$ cat config.mk
export PLATFORM = ihp-sg13g2
export DESIGN_NAME = multicycle_control_unit
export DESIGN_NICKNAME = d
export VERILOG_FILES = /design/src/rtl/multicycle_control_unit.sv
export SDC_FILE = /design/constraint.sdc
export NUM_CORES = 1
export LEC_CHECK = 0
export ABC_CLOCK_PERIOD_IN_PS = 1600
export BUFFER_PORTS_ARGS = -buffer_cell sg13g2_buf_1
export CAP_MARGIN = 20
export CORE_UTILIZATION = 40
export CTS_BUF_LIST = sg13g2_buf_8
export DETAILED_ROUTE_END_ITERATION = 16
export SLEW_MARGIN = 25
export SYNTH_ARGS = -nofsm -noshare
export SYNTH_HDL_FRONTEND = slang
export SYNTH_SLANG_ARGS = --single-unit
$ cat constraint.sdc
create_clock -name clk -period 1.6 [get_ports clk]
set_input_delay 0.32 -clock clk [delete_from_list [all_inputs] [get_ports clk]]
set_output_delay 0.32 -clock clk [all_outputs]
set_load 0.1 [all_outputs]
$ cat src/rtl/multicycle_control_unit.sv
// Multi-cycle control FSM for the 8-bit CPU: sequences FETCH/DECODE/EXEC/MEM/WB,
// handshakes with fetch and data memory, and counts retired instructions.
module multicycle_control_unit #(
  parameter int OPCODE_W    = 4,
  parameter int ALU_OP_W    = 3,
  parameter int MEM_TIMEOUT = 16,
  parameter int CNT_W       = 16
) (
  input  logic                clk,
  input  logic                rst_n,
  input  logic                instr_valid,
  input  logic [OPCODE_W-1:0] opcode,
  input  logic                zero_flag,
  input  logic                mem_ready,
  output logic                fetch_req,
  output logic                ir_load,
  output logic [ALU_OP_W-1:0] alu_op,
  output logic                alu_src,
  output logic                reg_write,
  output logic                mem_read,
  output logic                mem_write,
  output logic                pc_write,
  output logic                pc_inc,
  output logic                illegal_op,
  output logic                mem_err,
  output logic                halted,
  output logic [CNT_W-1:0]    instr_count
);

  localparam int TMO_W = (MEM_TIMEOUT > 2) ? $clog2(MEM_TIMEOUT) : 1;
  localparam logic [TMO_W-1:0] TMO_LAST = TMO_W'(MEM_TIMEOUT - 1);

  localparam logic [3:0] OP_ADD   = 4'd0;
  localparam logic [3:0] OP_SUB   = 4'd1;
  localparam logic [3:0] OP_AND   = 4'd2;
  localparam logic [3:0] OP_OR    = 4'd3;
  localparam logic [3:0] OP_MOV   = 4'd4;
  localparam logic [3:0] OP_LOAD  = 4'd5;
  localparam logic [3:0] OP_STORE = 4'd6;
  localparam logic [3:0] OP_LI    = 4'd7;
  localparam logic [3:0] OP_JMP   = 4'd8;
  localparam logic [3:0] OP_BEQ   = 4'd9;
  localparam logic [3:0] OP_HALT  = 4'd15;

  typedef enum logic [2:0] {
    S_FETCH, S_DECODE, S_EXEC, S_MEM, S_WB, S_HALT
  } state_t;

  state_t              state_q, state_d;
  logic [OPCODE_W-1:0] op_q;
  logic [TMO_W-1:0]    tmo_q, tmo_d;
  logic [CNT_W-1:0]    count_q;
  logic [3:0]          op_low;
  logic                upper_zero;
  logic                legal;
  logic                retire;
  logic [2:0]          alu3;

  assign op_low     = op_q[3:0];
  assign upper_zero = ((op_q >> 4) == '0);
  assign legal      = upper_zero && !(op_low >= 4'd10 && op_low <= 4'd14);

  always_ff @(posedge clk or negedge rst_n) begin
    if (!rst_n) begin
      state_q <= S_FETCH;
      op_q    <= '0;
      tmo_q   <= '0;
      count_q <= '0;
    end else begin
      state_q <= state_d;
      tmo_q   <= tmo_d;
      if (state_q == S_FETCH && instr_valid)
        op_q <= opcode;
      if (retire)
        count_q <= count_q + CNT_W'(1);
    end
  end

  // Everything is gated by rst_n so all strobes drop the instant reset asserts.
  always_comb begin
    state_d    = state_q;
    tmo_d      = '0;
    retire     = 1'b0;
    alu3       = 3'b000;
    fetch_req  = 1'b0;
    ir_load    = 1'b0;
    alu_src    = 1'b0;
    reg_write  = 1'b0;
    mem_read   = 1'b0;
    mem_write  = 1'b0;
    pc_write   = 1'b0;
    pc_inc     = 1'b0;
    illegal_op = 1'b0;
    mem_err    = 1'b0;
    halted     = 1'b0;
    if (rst_n) begin
      case (state_q)
        S_FETCH: begin
          fetch_req = 1'b1;
          if (instr_valid) begin
            ir_load = 1'b1;
            state_d = S_DECODE;
          end
        end
        S_DECODE: state_d = S_EXEC;
        S_EXEC: begin
          if (!legal) begin
            illegal_op = 1'b1;
            pc_inc     = 1'b1;
            state_d    = S_FETCH;
          end else begin
            case (op_low)
              OP_ADD, OP_MOV: state_d = S_WB;
              OP_SUB: begin alu3 = 3'b001; state_d = S_WB; end
              OP_AND: begin alu3 = 3'b010; state_d = S_WB; end
              OP_OR:  begin alu3 = 3'b011; state_d = S_WB; end
              OP_LI:  begin alu_src = 1'b1; state_d = S_WB; end
              OP_LOAD, OP_STORE: begin alu_src = 1'b1; state_d = S_MEM; end
              OP_JMP: begin
                pc_write = 1'b1;
                retire   = 1'b1;
                state_d  = S_FETCH;
              end
              OP_BEQ: begin
                alu3     = 3'b001;
                pc_write = zero_flag;
                pc_inc   = !zero_flag;
                retire   = 1'b1;
                state_d  = S_FETCH;
              end
              OP_HALT: begin
                retire  = 1'b1;
                state_d = S_HALT;
              end
              default: state_d = S_FETCH;
            endcase
          end
        end
        // Ready on the final allowed cycle wins over the timeout.
        S_MEM: begin
          alu_src   = 1'b1;
          mem_read  = (op_low == OP_LOAD);
          mem_write = (op_low != OP_LOAD);
          if (mem_ready) begin
            if (op_low == OP_LOAD) begin
              state_d = S_WB;
            end else begin
              pc_inc  = 1'b1;
              retire  = 1'b1;
              state_d = S_FETCH;
            end
          end else if (tmo_q == TMO_LAST) begin
            mem_err = 1'b1;
            pc_inc  = 1'b1;
            state_d = S_FETCH;
          end else begin
            tmo_d = tmo_q + TMO_W'(1);
          end
        end
        S_WB: begin
          reg_write = 1'b1;
          pc_inc    = 1'b1;
          retire    = 1'b1;
          state_d   = S_FETCH;
        end
        S_HALT:  halted  = 1'b1;
        default: state_d = S_FETCH;
      endcase
    end
  end

  always_comb begin
    alu_op      = '0;
    alu_op[2:0] = alu3;
  end

  assign instr_count = count_q;

endmodule

==> metrics.txt, run 1 <==
clock slew at reported path FFs=30 ps; Int Pwr=1.72 mW; maxcap violations=0; post-CTS sizing=0; HPWL Detailed=4240 um; Mapped Area=2760 um2; Pins Over Slew Limit=0; Remaining Overflow, GRT=0; Worst Skew=0.857 ps; switching share of power=37.8%; GPL Wtd Cong=0.518; Core Box Area=6550 um2; power share of the combinational group=40.4%; library cells used by synthesis=30; antenna viol nets, final=0; initial antenna violation count=0; Data arrival, critical path=1150 ps; Lkg Pwr=217 nW; CP Class=reg -> out; sequential area share after synthesis=48.0%; Metal3 WL=2440 um; slew at the pin with the worst max-slew slack=424 ps; Top Usage Layer GRT=Metal2; WL final=5170 um; antenna cells=0; status=completed; Pwr Density=811 nW/um2; setup TNS=0 ps; largest area contributor in the netlist=dfrbpq_1; FF+latch area=1330 um2; height of the die=118 um; final setup violation count=0; P&R area growth vs syn=23.9%; Metal2 wire length=2510 um; DR vias=1302; Pre-Repair DR Iteration Count=4; Port Buf Inserts=37; syn_area_per_cell=16.7 um2; YS warnings=1; n_taps=0; H-tree levels=2; area of the multi-input gates=1340 um2; count leader, synth=dfrbpq_1; Peak VDD IR=6.89 mV; crit path max fanout=8; Commonest cells post-synth=dfrbpq_1 (27), nor2_1 (17), inv_1 (12); Core Util, Final=52.1%; global-route track usage on Metal4=0.137%; Synth top area share=48.0%; Power Total=2.77 mW; first-pass GRT wire length=8760 um; # hold bufs at CTS=0; Tcrit/Tclk final=92.0%; RSZ-0062 raised after global routing=no; die width=118 um; Mapped Nets=174; CP endpoint kind=output pin; Fmax=0.680 GHz; P_sw=1.05 mW; drt via density=6.06; Max Root-Sink Buffers=2; worst min-delay path class=reg -> reg; Final Hold Fails=0; Initial Util=42.1%; share of post-route cells with drive strength above 1=17.2%; pins over their fanout limit=0; main flop type after synthesis=dfrbpq_1; vias in the first global route=1346; number of buffers created by CTS=5; Tot GR Track Use=5.55%; drt wl/cell=24.0 um; Post-CTS Setup Repair Bufs=0; critical path launch point type=flip-flop; DP Cell Count=207; clock sink count=27; Tmin final=1470 ps; clock share of power=14.2%; Routed Metal4 length=216 um; initial DRC count=115; GRT Metal3 Usage=8.82%; Rows=21; setup ws final=129 ps; #FFs+latches synth=27; TritonCTS clock tree=done; fillers=373; Req. time, crit path=1280 ps; largest net degree at the start of global routing=9; Final nets=223; Cells after Synth=165; sequential share of power=45.3%; grt Metal2 use=13.9%; Clock Latency Late Sink=140 ps; pre-CTS setup slack=192 ps; Root Buffer=buf_8; relative max-transition margin=83.1%; DRC violations left=0; I/O pins=39; top cells by area, synth=dfrbpq_1 (48%), xnor2_1 (5.8%), xor2_1 (5.3%), mux2_1 (4.6%), nor2_1 (4.5%); die area=13900 um2; Finished Layout Cells=215
layout make-up:
class | count | area share, %
multi-input combinational | 117 | 39.4
sequential | 27 | 38.8
timing repair buffer | 50 | 15.8
clock buffer | 5 | 3.45
inverter | 12 | 1.91
clock inverter | 3 | 0.478
tie | 1 | 0.212
flip-flops by register name, summed over array words and instances, names as in the netlist:
signal	flops
op_low	4
tmo_q	4
state_q	3
instr_count	16
layer usage:
metal,vias up,share of wire (%)
Metal2,587,49
Metal3,42,47
Metal1,673,-
Metal5,-,0
Metal4,0,4.2
cell families after synthesis:
logic type             Yosys count  share of synthesized area [%]
AND/OR/NAND/NOR                 74                           24.7
flip-flops                      27                           48.0
XOR/XNOR                        21                           11.1
buffers and inverters           20                           6.05
AO/OA/AOI/OAI                   15                           5.33
multiplexers                     7                           4.61
other                            1                          0.263
final timing paths:
kind | from | to | slack, ps | cells after the start
max reg2reg | op_low[1] | instr_count[2] | 270 | 7
max in group asynchronous | rst_n | instr_count[0] | 570 | 4
min in group asynchronous | rst_n | state_q[2] | 640 | 2
min reg2reg | instr_count[15] | instr_count[15] | 280 | 1
min | instr_count[15] | instr_count[15] | 280 | 1
max | state_q[0] | pc_inc | 130 | 6
worst max-delay path, cell delays in order, from the launching register on:
cell      delay [ps]
dfrbpq_2         230
nor2b_2          160
and3_1           180
nand2_2          110
nor2_2            90
nand3b_1         110
buf_8            120
through the flow:
| stage | hold WS [ps] | cell area (um2) |
|---|---|---|
| after floorplan | 280 | 2840 |
| after global placement | 265 | 3280 |
| after detailed placement | 272 | 3280 |
| after CTS | 283 | 3420 |
| after global routing | 297 | 3420 |
| final | 278 | 3420 |
power groups by stage:
stage	Combinational, mW	Clock, mW	Sequential (mW)
finish	1.12	0.395	1.26
global route	1.20	0.436	1.27
CTS	1.13	0.405	1.25
detailed placement	1.12	0	1.26
global placement	1.11	0	1.26
floorplan	0.706	0	1.44
layout by cell type, fill, tap and decap left out, drive strengths merged:
cell type	netlist	layout
buf	8	55
dfrbpq	27	27
nor2	19	19
inv	12	15
xnor2	11	11
nand2	11	11
xor2	10	10
nor3	8	8
nand3	7	7
o21ai	7	7
mux2	7	7
and2	6	6
nand2b	5	5
a21oi	5	5
nor4	5	5
nand4	4	4
and4	3	3
nand3b	3	3
nor2b	1	1
and3	1	1
or2	1	1
a221oi	1	1
a22oi	1	1
a21o	1	1
tielo	1	1
Note: power is estimated with default switching activity, not from simulation.
==> inputs of run 2 (changes only) <==
--- a/config.mk
+++ b/config.mk
@@ -9,4 +9,5 @@
 export BUFFER_PORTS_ARGS = -buffer_cell sg13g2_buf_1
 export CAP_MARGIN = 20
+export CORE_MARGIN = 35
 export CORE_UTILIZATION = 40
 export CTS_BUF_LIST = sg13g2_buf_8
==> constraint.sdc (replaced) <==
create_clock -name clk -period 1.6 [get_ports clk]
set_input_delay 0.08 -clock clk [delete_from_list [all_inputs] [get_ports clk]]
set_output_delay 0.08 -clock clk [all_outputs]
set_load 0.1 [all_outputs]
==> run 2 against run 1 <==
Net effect:
- via count fell by 5.9%
- cell area fell by 3.9%
- non-clock buffer count rose by 1
- utilization fell by 2.0 points
- clock-buffer cell count did not move
- sequential power barely moved
==> metrics.txt, run 2 (synthesis gave the netlist of run 1 again) <==
final setup violation count=0 (unchanged); height of the die=153 um (+30%); Core Box Area=6550 um2 (unchanged); drt wl/cell=25.5 um (+5.9%); n_taps=0 (unchanged); H-tree levels=2 (unchanged); pre-CTS setup slack=221 ps (+28.6 ps); TritonCTS clock tree=done; pins over their fanout limit=0 (unchanged); Remaining Overflow, GRT=0 (unchanged); area of the multi-input gates=1280 um2 (-5.1%); Port Buf Inserts=37 (unchanged); Max stage delay cell, worst path=dfrbpq_1; I/O pins=39 (unchanged); worst min-delay path class=in -> reg; crit path buf inv count=1 (unchanged); antenna viol nets, final=0 (unchanged); number of buffers created by CTS=5 (unchanged); status=completed; Root Buffer=buf_8; Power Total=2.70 mW (-2.5%); relative max-transition margin=82.2% (-0.90 points); Final Hold Fails=0 (unchanged); Peak VDD IR=7.25 mV (+5.2%); Pins Over Slew Limit=0 (unchanged); critical path launch point type=flip-flop; first-pass GRT wire length=8400 um (-4.0%); slew at the pin with the worst max-slew slack=447 ps (+22.5 ps); Post-CTS Setup Repair Bufs=0 (unchanged); # hold bufs at CTS=0 (unchanged); Worst Skew=1.88 ps (+1.03 ps); antenna cells=0 (unchanged); clock sink count=27 (unchanged); initial antenna violation count=0 (unchanged); Rows=21 (unchanged); WL final=5450 um (+5.4%); die area=23400 um2 (+68%); Req. time, crit path=1620 ps (+340 ps); Clock Latency Late Sink=140 ps (about the same); maxcap violations=0 (unchanged); initial DRC count=66 (-43%); vias in the first global route=1316 (-2.2%); RSZ-0062 raised after global routing=no; Data arrival, critical path=1400 ps (+250 ps); DRC violations left=0 (unchanged); P&R area growth vs syn=19.0%; Final nets=224 (+0.45%); Max Root-Sink Buffers=2 (unchanged); crit path max fanout=8 (unchanged); DR vias=1225 (-5.9%); commonest non-fill, non-tap cells in the layout=buf_1 (38), dfrbpq_1 (27), nor2_1 (16); WHS=124 ps (-154 ps); Lkg Pwr=223 nW (+2.6%); max reg flops=16 (unchanged); CP endpoint kind=flip-flop; post-CTS sizing=0 (unchanged); Tmin final=1380 ps (-87.2 ps); Fmax=0.722 GHz (+6.3%); most common cell after layout, fill and taps aside=buf_1; HPWL Detailed=4560 um (+7.4%); Pwr Density=824 nW/um2 (+1.5%); drt via density=5.72 (-5.5%); FF+latch area=1320 um2 (-0.27%); Tcrit/Tclk final=86.5% (-5.4 points); setup ws final=216 ps (+87.2 ps); CP Class=reg -> reg; fillers=383 (+2.7%); Worst path max stage delay=270 ps (+40 ps); worst-path cell chain=nor2b_2 > and3_1 > a221oi_1 > buf_1 > nor4_1 > xor2_1; largest net degree at the start of global routing=9 (unchanged); GPL Wtd Cong=0.520 (+0.52%); share of post-route cells with drive strength above 1=11.2% (-6.0 points); Tot GR Track Use=3.21% (-2.3 points); setup TNS=0 ps (unchanged); Pre-Repair DR Iteration Count=4 (unchanged); Initial Util=42.1% (unchanged); die width=153 um (+30%); critical path's top delay family=simple AND/OR/NAND/NOR gates; clock slew at reported path FFs=30 ps (about the same)
-- run 2: cell types whose count changed in the layout (fill, tap and decap cells not counted), moves of 3 or more --
cell    previous run  this run
buf_2              1         4
nor3_1             3         7
nor4_2             4         1
nor4_1             1         4
buf_1             35        38
buf_8             13        10
nor3_2             5         1
-- run 2: per-stage QoR --
| stage | area (um2) | instances | utilization, % |
|---|---|---|---|
| 2_1_floorplan | 2770 | 165 | - |
| 3_3_place_gp | 3160 | 208 | 48.2 |
| 3_5_place_dp | 3160 | 208 | 48.2 |
| 4_1_cts | 3280 | 214 | 50.1 |
| 5_1_grt | 3280 | 214 | 50.1 |
| 6_report | 3280 | 214 | 50.1 |
-- run 2: power breakdown --
group	switching, mW	internal [mW]
combinational	0.752	0.330
sequential	0.117	1.12
clock	0.151	0.232
-- run 2: worst paths after layout --
check                                 from  slack (ps)  depth (start not counted)              end
setup / recovery                state_q[0]         220                          6  instr_count[14]
hold / removal                   opcode[3]         120                          2        op_low[3]
setup reg to reg                state_q[0]         220                          6  instr_count[14]
hold reg to reg            instr_count[15]         270                          1  instr_count[15]
max in group asynchronous            rst_n         720                          4  instr_count[11]
min in group asynchronous            rst_n         360                          2       state_q[0]
-- run 2: per-layer routing --
layer	up-vias	global-route usage [%]	share of wire, %	wire length, um
Metal5	-	0	0	0
Metal3	15	6.23	53	2880
Metal1	670	-	-	-
Metal2	540	6.58	46	2490
Metal4	0	0	1.5	81
-- run 2: layout make-up --
| type | count | share of cell area (%) |
|---|---|---|
| clock inverter | 1 | 0.166 |
| tie | 1 | 0.221 |
| multi-input combinational | 117 | 38.9 |
| clock buffer | 5 | 3.59 |
| inverter | 12 | 1.99 |
| sequential | 27 | 40.3 |
| timing repair buffer | 51 | 14.9 |
==> inputs of run 3 (changes only) <==
Settings changed: CTS_BUF_LIST sg13g2_buf_8 to unset.
==> run 3 against run 2 <==
Net effect:
- clock skew about the same
- fmax decreased by 2.7%
- wire length increased by 0.50%
- worst hold slack got worse by 57 ps
- utilization decreased by 0.69 points
- register-to-register slack about the same
- critical endpoint is now alu_src
==> metrics.txt, run 3 (synthesis gave the netlist of run 1 again) <==
WL final=5480 um (+0.50%); largest net degree at the start of global routing=9 (unchanged); GPL Wtd Cong=0.520 (unchanged); Tmin final=1420 ps (+38.1 ps); max reg flops=16 (unchanged); Peak VDD IR=7.09 mV (-2.2%); I/O pins=39 (unchanged); critical path launch point type=flip-flop; Post-CTS Setup Repair Bufs=0 (unchanged); Core Box Area=6550 um2 (unchanged); antenna viol nets, final=0 (unchanged); Root Buffer=buf_4; height of the die=153 um (unchanged); drt wl/cell=25.6 um (+0.50%); maxcap violations=0 (unchanged); Pwr Density=794 nW/um2 (-3.6%); worst min-delay path class=in -> reg; setup TNS=0 ps (unchanged); initial DRC count=60 (-9.1%); P&R area growth vs syn=17.4%; drt via density=5.76 (+0.57%); number of buffers created by CTS=5 (unchanged); Data arrival, critical path=1340 ps (-60 ps); Req. time, crit path=1520 ps (-100 ps); Rows=21 (unchanged); antenna cells=0 (unchanged); vias in the first global route=1316 (unchanged); # hold bufs at CTS=0 (unchanged); Fmax=0.703 GHz (-2.7%); post-CTS sizing=0 (unchanged); RSZ-0062 raised after global routing=no; n_taps=0 (unchanged); Pre-Repair DR Iteration Count=4 (unchanged); relative max-transition margin=82.2% (unchanged); first-pass GRT wire length=8400 um (unchanged); crit path max fanout=6 (-2); Pins Over Slew Limit=0 (unchanged); Max Root-Sink Buffers=2 (unchanged); pins over their fanout limit=0 (unchanged); clock slew at reported path FFs=50 ps (+20 ps); Final Hold Fails=0 (unchanged); die area=23400 um2 (unchanged); share of post-route cells with drive strength above 1=11.2% (unchanged); TritonCTS clock tree=done; slew at the pin with the worst max-slew slack=447 ps (+0.000954 ps); H-tree levels=2 (unchanged); Final nets=224 (unchanged); status=completed; Lkg Pwr=224 nW (+0.62%); most common cell after layout, fill and taps aside=buf_1; clock sink count=27 (unchanged); die width=153 um (unchanged); Power Total=2.57 mW (-4.9%); HPWL Detailed=4560 um (unchanged); Port Buf Inserts=37 (unchanged); Tcrit/Tclk final=88.9% (+2.4 points); commonest non-fill, non-tap cells in the layout=buf_1 (38), dfrbpq_1 (27), nor2_1 (16); Initial Util=42.1% (unchanged); final setup violation count=0 (unchanged); Remaining Overflow, GRT=0 (unchanged); DRC violations left=0 (unchanged); CP Class=reg -> out; Clock Latency Late Sink=200 ps (+60 ps); fillers=386 (+0.78%); Worst Skew=2.22 ps (+0.339 ps); DR vias=1232 (+0.57%); CP endpoint kind=output pin; initial antenna violation count=0 (unchanged); Tot GR Track Use=3.21% (unchanged)
[run 3: cell count changes in the layout (fill, tap and decap cells not counted)]
| cell | change |
|---|---|
| buf_4 | +5 |
| buf_8 | -5 |
[run 3: power by group]
part / internal [mW] / total, mW / switching, mW
sequential: 1.12 / 1.23 / 0.116
combinational: 0.330 / 1.08 / 0.752
clock: 0.117 / 0.255 / 0.137
[run 3: layout make-up]
type / instances / area, um2 / share of cell area [%]
Clock buffer: 5 / 72.6 / 2.24
Clock inverter: 1 / 5.44 / 0.168
Inverter: 12 / 65.3 / 2.02
Multi-Input combinational cell: 117 / 1280 / 39.4
Sequential cell: 27 / 1320 / 40.9
Tie cell: 1 / 7.26 / 0.224
Timing Repair Buffer: 51 / 488 / 15.1
[run 3: path summary, 6_finish.rpt]
check,slack [ps],depth (start not counted),start,endpoint
worst max-delay path,180,6,state_q[1],alu_src
worst max register to register,210,6,state_q[0],instr_count[14]
max in group asynchronous,780,4,rst_n,instr_count[11]
worst min register to register,280,1,instr_count[15],instr_count[15]
min in group asynchronous,300,2,rst_n,instr_count[5]
worst min-delay path,70,2,opcode[3],op_low[3]
[run 3: through the flow]
| step | instance area, um2 | utilization (%) | setup slack, ps | hold slack [ps] | instances |
|---|---|---|---|---|---|
| 2_1_floorplan | 2770 | - | 8.62 | 177 | 165 |
| 3_3_place_gp | 3160 | 48.2 | 229 | 267 | 208 |
| 3_5_place_dp | 3160 | 48.2 | 221 | 268 | 208 |
| 4_1_cts | 3240 | 49.4 | 161 | 59.0 | 214 |
| 5_1_grt | 3240 | 49.4 | 37.8 | 47.0 | 214 |
| 6_report | 3240 | 49.4 | 178 | 67.0 | 214 |
[run 3: critical path, cell delays in order, from the launching register on]
cell	delay, ps
dfrbpq_1	240
buf_1	140
inv_1	100
nor3_1	200
nand2_1	120
o21ai_1	140
buf_4	200
[run 3: per-layer routing]
layer	up-vias	global-route usage (%)	wire length, um
Metal3	16	6.23	2880
Metal1	669	-	-
Metal5	-	0	0
Metal4	0	0	64
Metal2	547	6.58	2530
